`src/rtl/ucdp_clk_div.sv`:
```
// Runtime-programmable integer clock divider with glitch-free start/stop and
// period-aligned divisor updates. Define UCDP_CLK_DIV_DUTY50_EN for exact 50% duty on odd ratios.
module ucdp_clk_div #(
  parameter int          WIDTH   = 4,
  parameter int unsigned DIV_RST = 32'd1
) (
  input  logic             clk_i,
  input  logic             rst_i,
  input  logic             en_i,
  input  logic [WIDTH-1:0] div_i,
  input  logic             div_req_i,
  output logic             div_ack_o,
  output logic [WIDTH-1:0] div_o,
  output logic             run_o,
  output logic             tick_o,
  output logic             clk_o
);

  typedef enum logic [1:0] {
    IDLE     = 2'd0,
    RUN      = 2'd1,
    STOPPING = 2'd2
  } state_e;

  // A programmed divisor of 0 behaves like 1.
  function automatic logic [WIDTH-1:0] eff_div(input logic [WIDTH-1:0] div);
    return (div == {WIDTH{1'b0}}) ? {{(WIDTH-1){1'b0}}, 1'b1} : div;
  endfunction

  // High-phase length floor(R/2) with R = d+1, i.e. ceil(d/2).
  function automatic logic [WIDTH:0] half_ratio(input logic [WIDTH-1:0] div);
    logic [WIDTH-1:0] d;
    d = eff_div(div);
    return {2'b00, d[WIDTH-1:1]} + {{WIDTH{1'b0}}, d[0]};
  endfunction

  state_e           state_r, state_s;
  logic [WIDTH-1:0] cnt_r, cnt_s;
  logic [WIDTH-1:0] div_r, div_s;
  logic [WIDTH-1:0] new_r, new_s;
  logic             pend_r, pend_s;
  logic             pos_r, pos_s;
  logic             tick_r, tick_s;
  logic             run_r, run_s;
  logic             ack_r, ack_s;
  logic             last_s;
  logic             apply_s;

  // Next-state, counter and divisor-handshake logic.
  always_comb begin
    state_s = state_r;
    cnt_s   = cnt_r;
    div_s   = div_r;
    new_s   = new_r;
    pend_s  = pend_r;
    tick_s  = 1'b0;
    ack_s   = 1'b0;
    last_s  = (cnt_r == eff_div(div_r));
    apply_s = pend_r && ((state_r == IDLE) || last_s);

    // A request held after its ack is ignored for one cycle so it is not re-captured.
    if (apply_s) begin
      div_s  = new_r;
      ack_s  = 1'b1;
      pend_s = 1'b0;
    end else if (div_req_i && !pend_r && !ack_r) begin
      new_s  = div_i;
      pend_s = 1'b1;
    end else begin
      pend_s = pend_r;
    end

    case (state_r)
      IDLE: begin
        cnt_s = {WIDTH{1'b0}};
        if (en_i) begin
          state_s = RUN;
          tick_s  = 1'b1;
        end else begin
          state_s = IDLE;
        end
      end
      RUN, STOPPING: begin
        if (last_s) begin
          cnt_s = {WIDTH{1'b0}};
          if ((state_r == STOPPING) && !en_i) begin
            state_s = IDLE;
          end else begin
            tick_s  = 1'b1;
            state_s = en_i ? RUN : STOPPING;
          end
        end else begin
          cnt_s   = cnt_r + {{(WIDTH-1){1'b0}}, 1'b1};
          state_s = en_i ? RUN : STOPPING;
        end
      end
      default: begin
        state_s = IDLE;
        cnt_s   = {WIDTH{1'b0}};
      end
    endcase

    run_s = (state_s != IDLE);
    pos_s = run_s && ({1'b0, cnt_s} < half_ratio(div_s));
  end

  // State and output registers.
  always_ff @(posedge clk_i or posedge rst_i) begin
    if (rst_i) begin
      state_r <= IDLE;
      cnt_r   <= {WIDTH{1'b0}};
      div_r   <= WIDTH'(DIV_RST);
      new_r   <= {WIDTH{1'b0}};
      pend_r  <= 1'b0;
      pos_r   <= 1'b0;
      tick_r  <= 1'b0;
      run_r   <= 1'b0;
      ack_r   <= 1'b0;
    end else begin
      state_r <= state_s;
      cnt_r   <= cnt_s;
      div_r   <= div_s;
      new_r   <= new_s;
      pend_r  <= pend_s;
      pos_r   <= pos_s;
      tick_r  <= tick_s;
      run_r   <= run_s;
      ack_r   <= ack_s;
    end
  end

`ifdef UCDP_CLK_DIV_DUTY50_EN
  logic neg_r;
  logic odd_r;

  // Half-cycle delayed copy of the high phase stretches odd ratios to 50% duty.
  always_ff @(negedge clk_i or posedge rst_i) begin
    if (rst_i) begin
      neg_r <= 1'b0;
    end else begin
      neg_r <= pos_r;
    end
  end

  // Odd-ratio select changes together with the divisor, at a point where both phases are low.
  always_ff @(posedge clk_i or posedge rst_i) begin
    if (rst_i) begin
      odd_r <= 1'b0;
    end else begin
      odd_r <= (div_s != {WIDTH{1'b0}}) && (div_s[0] == 1'b0);
    end
  end

  assign clk_o = pos_r | (odd_r & neg_r);
`else
  assign clk_o = pos_r;
`endif

  assign div_ack_o = ack_r;
  assign div_o     = div_r;
  assign run_o     = run_r;
  assign tick_o    = tick_r;

endmodule

```
`config.mk`:
```
export PLATFORM = ihp-sg13g2
export DESIGN_NAME = ucdp_clk_div
export DESIGN_NICKNAME = d
export VERILOG_FILES = /design/src/rtl/ucdp_clk_div.sv
export SDC_FILE = /design/constraint.sdc
export NUM_CORES = 1
export LEC_CHECK = 0
export ABC_AREA = 1
export BUFFER_PORTS_ARGS = -buffer_cell sg13g2_buf_4
export CAP_MARGIN = 15
export CORE_AREA = 18 18 81 84
export CTS_BUF_LIST = sg13g2_buf_2 sg13g2_buf_4 sg13g2_buf_8
export CTS_CLUSTER_SIZE = 7
export DETAILED_ROUTE_END_ITERATION = 16
export DIE_AREA = 0 0 99 102
export PLACE_DENSITY = 0.69
export SKIP_CTS_REPAIR_TIMING = 1
export SYNTH_ARGS = -nofsm -noshare
export SYNTH_HDL_FRONTEND = slang
export SYNTH_SLANG_ARGS = --single-unit
```
`constraint.sdc`:
```
create_clock -name clk_i -period 1.55 [get_ports clk_i]
set_input_delay 0.155 -clock clk_i [delete_from_list [all_inputs] [get_ports clk_i]]
set_output_delay 0.155 -clock clk_i [all_outputs]
set_load 0.05 [all_outputs]
```
==> results of run 1 <==
==> power breakdown <==
| part | total (W) | internal [W] | switching, W |
|---|---|---|---|
| logic | 0.000556 | 0.000205 | 0.000351 |
| clock network | 0.000167 | 0.0000660 | 0.000101 |
| registers | 0.000967 | 0.000887 | 0.0000799 |
| total | 0.00169 | 0.00116 | 0.000532 |
==> layout make-up <==
cell class / count / area [um2]
multi-input combinational: 65 / 602
clock buffer: 5 / 45.4
timing repair buffer: 18 / 240
sequential: 19 / 931
fill: 247 / 2080
inverter: 20 / 109
clock inverter: 1 / 5.44
==> worst max-delay path, cell delays in order (launching register included) <==
cell and delay (ps):
dfrbpq_1 230, nor2_2 80, nand2_2 60, nand2_2 40, nand2_2 40, nand2_1 40
nand2_2 70, nand2_2 70, nand2_2 100, nand2_1 50, nand2_1 100, nand3_1 70
nand2_1 70, nand2_1 50, nand2_1 50, nor2_1 60
==> registers in the layout, indices dropped and copies added (netlist names) <==
name	flops
cnt_r	4
pend_r	1
run_o	1
div_o	4
clk_o	1
state_r	2
tick_o	1
new_r	4
div_ack_o	1
==> worst max path at each step <==
stage	from	endpoint	slack (ps)	depth (start not counted)
finish	div_o[3]	clk_o	270	15
global route	div_o[3]	clk_o	140	15
CTS	div_o[3]	clk_o	250	15
detailed placement	div_o[3]	clk_o	280	15
global placement	div_o[3]	clk_o	310	11
floorplan	div_o[2]	clk_o	300	12
==> per-layer routing <==
metal / track usage / wire length (um)
Metal3: 0.0613 / 1070
Metal4: 0 / 52
Metal5: 0 / 0
Metal2: 0.106 / 1440
==> cell families (layout without fill, tap and decap cells) <==
group	count (synthesis)	after routing
AND/OR/NAND/NOR	46	46
buffers and inverters	21	44
XOR/XNOR	6	6
flip-flops	19	19
AO/OA/AOI/OAI	13	13
==> stage by stage <==
| step | setup WS, ps | cells | hold WS (ps) | power (W) | util |
|---|---|---|---|---|---|
| after floorplan | 297 | 105 | 216 | 0.00136 | - |
| after global placement | 308 | 122 | 286 | 0.00153 | 0.469 |
| after detailed placement | 278 | 122 | 285 | 0.00154 | 0.469 |
| after CTS | 249 | 128 | 111 | 0.00171 | 0.482 |
| after global routing | 144 | 128 | 99.3 | 0.00180 | 0.482 |
| final | 268 | 128 | 124 | 0.00169 | 0.482 |
==> placed cells by master, fill, tap and decap left out <==
master    instances
inv_1            21
nand2_1          19
dfrbpq_1         19
buf_4            15
nor2_1            8
nand2_2           8
a21oi_1           7
nand3_1           5
o21ai_1           5
buf_2             5
xor2_1            4
buf_1             3
xnor2_1           2
nand3b_1          1
nor2_2            1
nor3_2            1
nor3_1            1
nand2b_1          1
nor2b_1           1
a22oi_1           1
==> metrics.cfg, run 1 <==
[status]
outcome=completed

[hold_path]
holdCritStartpoint=en_i
min_delay_path_depth=2
hold_path_class=in2reg
whs_endpoint=state_r[1]

[logic_synthesis]
synth_top_cell_area_share=0.564
yosysMostFrequentCell=inv_1
yosys_warnings=1
syn-num-nets=113
synth_cells=105
synth_comb_area_leader=simple AND/OR/NAND/NOR gates
synth_top_cell_by_area=dfrbpq_1
ys_types=18
seq_area_frac_synth=0.564
syn_area_mm2=0.00165
synthTopCellsByArea=dfrbpq_1 (56%), nand2_1 (8.4%), inv_1 (6.6%), nand2_2 (5.3%), a21oi_1 (3.9%)
synth.area.mux_share=0
synthXorXnorAreaFrac=0.0528
ys_ff_latch=19
synth-simple-area-share=0.240
synth_area_per_cell_um2=15.7
synthFlopType=dfrbpq_1
synth_compound_area_frac=0.0726
synth_commonest_cells=inv_1 (20), dfrbpq_1 (19), nand2_1 (19), nand2_2 (8), nor2_1 (8)

[cells_and_area]
area_growth_pct=17.2
fin_nets=137
drive_gt1_frac=0.234
diodes=0
design_area_mm2=0.00193

[worst_setup_path]
cp_max_fo=6
worstRegToRegCells=15
ff2ff_setup_slack_ps=270
worstReg2RegEnd=clk_o
cp-end-kind=flip-flop
arrival_ps=1350
worstReg2RegStart=div_o[3]
crit_path_start_kind=flip-flop
worstPathRequired_ps=1620
crit_type=reg2reg

[timing]
finClkSkew_ps=1.16
slew_headroom=0.914
finalSetupViolCount=0
drv_fanout=0
fin_crit_ps=1280
max_freq_mhz=780
rsz0062_at_grt=false
period_share=0.827
drv_slew=0
tns_ps=0
hold_viol=0
worst_pin_slew_ps=216

[clock_tree]
clkSlewWorstSetupHoldPaths_ps=60
clk_latency_ps=190
cts_buffers=5
cts_tree=built
clk_path_buf_depth=2
root_buffer=buf_2
clock_sinks=19
htree_levels=2

[power_and_ir_drop]
peakVddDrop_mv=10.7
powerDensity_mw_per_mm2=875
p_leak_nw=138

[routing]
via_per_inst=5.23
vias=669
wirelength_mm=2.56
drt-initial-drc-count=22
drc_errors=0
wl_per_cell_um=20.0
dr.pass1.iters=4
antenna_left=0

[grt]
grt_use_total=0.0407
grt-ovfl-total=0
antenna_found_initial=0
grt_max_degree=9
grt_pass1_wl_mm=4.33
grt_pass1_vias=666

[floorplanning]
die_h_um=102
well_tap_count=0
boundaryPins=16
rows=17
initial_core_util=0.411
dieArea_mm2=0.0101
die_x_um=99
core_mm2=0.00401

[job]
cap_violations=0

[placed_design]
dpl_cell_area_mm2=0.00188
gp_congestion=0.471
dp_hpwl_mm=2.06
numPortBuffers=15

Note: power is estimated with default switching activity, not from simulation.
==> inputs of run 2 (changes only) <==
--- a/config.mk
+++ b/config.mk
@@ -13,7 +13,7 @@
 export CTS_CLUSTER_SIZE = 7
 export DETAILED_ROUTE_END_ITERATION = 16
 export DIE_AREA = 0 0 99 102
-export PLACE_DENSITY = 0.69
+export PLACE_DENSITY = 0.71
 export SKIP_CTS_REPAIR_TIMING = 1
 export SYNTH_ARGS = -nofsm -noshare
 export SYNTH_HDL_FRONTEND = slang
==> constraint.sdc (replaced) <==
create_clock -name clk_i -period 1.1 [get_ports clk_i]
set_input_delay 0.11 -clock clk_i [delete_from_list [all_inputs] [get_ports clk_i]]
set_output_delay 0.11 -clock clk_i [all_outputs]
set_load 0.05 [all_outputs]
==> metrics.cfg, run 2 (synthesis gave the netlist of run 1 again) <==
[grt]
grt_max_degree=9  ; unchanged
antenna_found_initial=0  ; unchanged
grt_use_total=0.0456  ; +0.00490
grt_pass1_wl_mm=4.99  ; +15%
grt-ovfl-total=0  ; unchanged
grt_pass1_vias=805  ; +21%

[timing]
worst_pin_slew_ps=258  ; +42.5 ps
period_share=1.14  ; +0.312
hold-worst-slack_ps=54.2  ; -69.4 ps
hold_viol=0  ; unchanged
fin_crit_ps=1250  ; -29.2 ps
max_freq_mhz=798  ; +2.3%
rsz0062_at_grt=true
slew_headroom=0.897  ; -0.0169
tns_ps=-153  ; -153 ps
finClkSkew_ps=5.37  ; +4.21 ps
drv_fanout=0  ; unchanged
fin_ws_ps=-153  ; -421 ps
finalSetupViolCount=1  ; +1
drv_slew=0  ; unchanged

[power_and_ir_drop]
power_frac_comb=0.374  ; +0.045
sequentialPowerShare=0.518  ; -0.054
peakVddDrop_mv=16.2  ; +52%
clkPwrFrac=0.109  ; +0.010
p_leak_nw=125  ; -9.1%
p_int_w=0.00179  ; +54%
power.switching_w=0.000845  ; +59%
powerDensity_mw_per_mm2=1220  ; +39%
switching_share=0.321  ; +0.00622

[clock_tree]
htree_levels=2  ; unchanged
clk_latency_ps=200  ; about the same
clk_path_buf_depth=2  ; unchanged
clock_sinks=19  ; unchanged
cts_buffers=5  ; unchanged
clkSlewWorstSetupHoldPaths_ps=60  ; about the same
root_buffer=buf_2
cts_tree=built

[status]
outcome=finished with violations
violations=setup timing

[floorplanning]
boundaryPins=16  ; unchanged
rows=17  ; unchanged
initial_core_util=0.411  ; unchanged
dieArea_mm2=0.0101  ; unchanged
well_tap_count=0  ; unchanged
core_mm2=0.00401  ; unchanged
die_x_um=99  ; unchanged
die_h_um=102  ; unchanged

[cells_and_area]
diodes=0  ; unchanged
final_common_cell=buf_1
n_fill_cell=245  ; -0.81%
fin_nets=162  ; +18%
design_area_mm2=0.00216  ; +12%
drive_gt1_frac=0.271  ; +0.0366
area_growth_pct=31.1
final_cell_mix=buf_1 (27), inv_1 (20), dfrbpq_1 (16)

[routing]
vias=784  ; +17%
drc_errors=0  ; unchanged
drt-initial-drc-count=58  ; +160%
antenna_left=0  ; unchanged
via_per_inst=5.06  ; -3.2%
dr.pass1.iters=4  ; unchanged
wl_per_cell_um=19.2  ; -3.9%
wirelength_mm=2.98  ; +16%

[worst_setup_path]
cp-end-kind=flip-flop
cp_max_fo=4  ; -2
crit_type=reg2reg
worstPathRequired_ps=1190  ; -430 ps
arrival_ps=1340  ; about the same
crit_path_start_kind=flip-flop

[placed_design]
dp_hpwl_mm=2.28  ; +10%
numPortBuffers=15  ; unchanged
gp_congestion=0.481  ; +2.0%
dpl_cell_area_mm2=0.00202  ; +7.5%
place_ws_ps=-104  ; -382 ps

[job]
cap_violations=0  ; unchanged

[hold_path]
hold_path_class=in2reg

==> run 2: path summary, 6_finish.rpt <==
check	start	to	slack, ps	depth (start not counted)
setup / recovery	div_o[2]	clk_o	-150	12
hold / removal	en_i	state_r[1]	50	2
setup reg to reg	div_o[2]	clk_o	-150	12
hold reg to reg	new_r[2]	new_r[2]	300	2
max in group asynchronous	rst_i	new_r[1]	610	3
min in group asynchronous	rst_i	div_o[2]	220	2
==> run 2: final cells by class <==
class | instances | area [um2] | share of cell area
inverter | 20 | 111 | 0.0512
clock inverter | 1 | 5.44 | 0.00252
clock buffer | 7 | 63.5 | 0.0294
timing repair buffer | 43 | 423 | 0.195
multi-input combinational | 65 | 624 | 0.289
sequential | 19 | 936 | 0.433
==> run 2: worst max-delay path: stages, from the launching register on <==
cell,delay (ps)
dfrbpq_2,210
xor2_1,110
nor3_2,110
nand2_2,80
nand2_2,60
buf_1,90
nand3_1,100
nand2_2,80
nand2_1,70
nand2_2,30
nand2_1,50
a21oi_1,100
nor2_1,40
==> run 2: layer usage <==
layer | up-vias | routed length, um | share of wire | track usage
Metal2 | 339 | 1790 | 0.60 | 0.122
Metal4 | 0 | 43 | 0.014 | 0
Metal5 | - | 0 | 0 | 0
Metal1 | 433 | - | - | -
Metal3 | 12 | 1150 | 0.39 | 0.0658
==> run 2: power groups by stage <==
stage               combinational, W  clock (W)  sequential [W]
finish                      0.000984   0.000287         0.00136
global route                 0.00110   0.000323         0.00139
CTS                         0.000932   0.000295         0.00136
detailed placement          0.000928          0         0.00138
global placement            0.000907          0         0.00137
floorplan                   0.000418          0         0.00151
==> run 2: stage by stage <==
stage | power [W] | cells | util
2_1_floorplan | 0.00193 | 105 | -
3_3_place_gp | 0.00227 | 140 | 0.505
3_5_place_dp | 0.00231 | 140 | 0.505
4_1_cts | 0.00259 | 148 | 0.522
5_1_grt | 0.00280 | 155 | 0.539
6_report | 0.00263 | 155 | 0.539
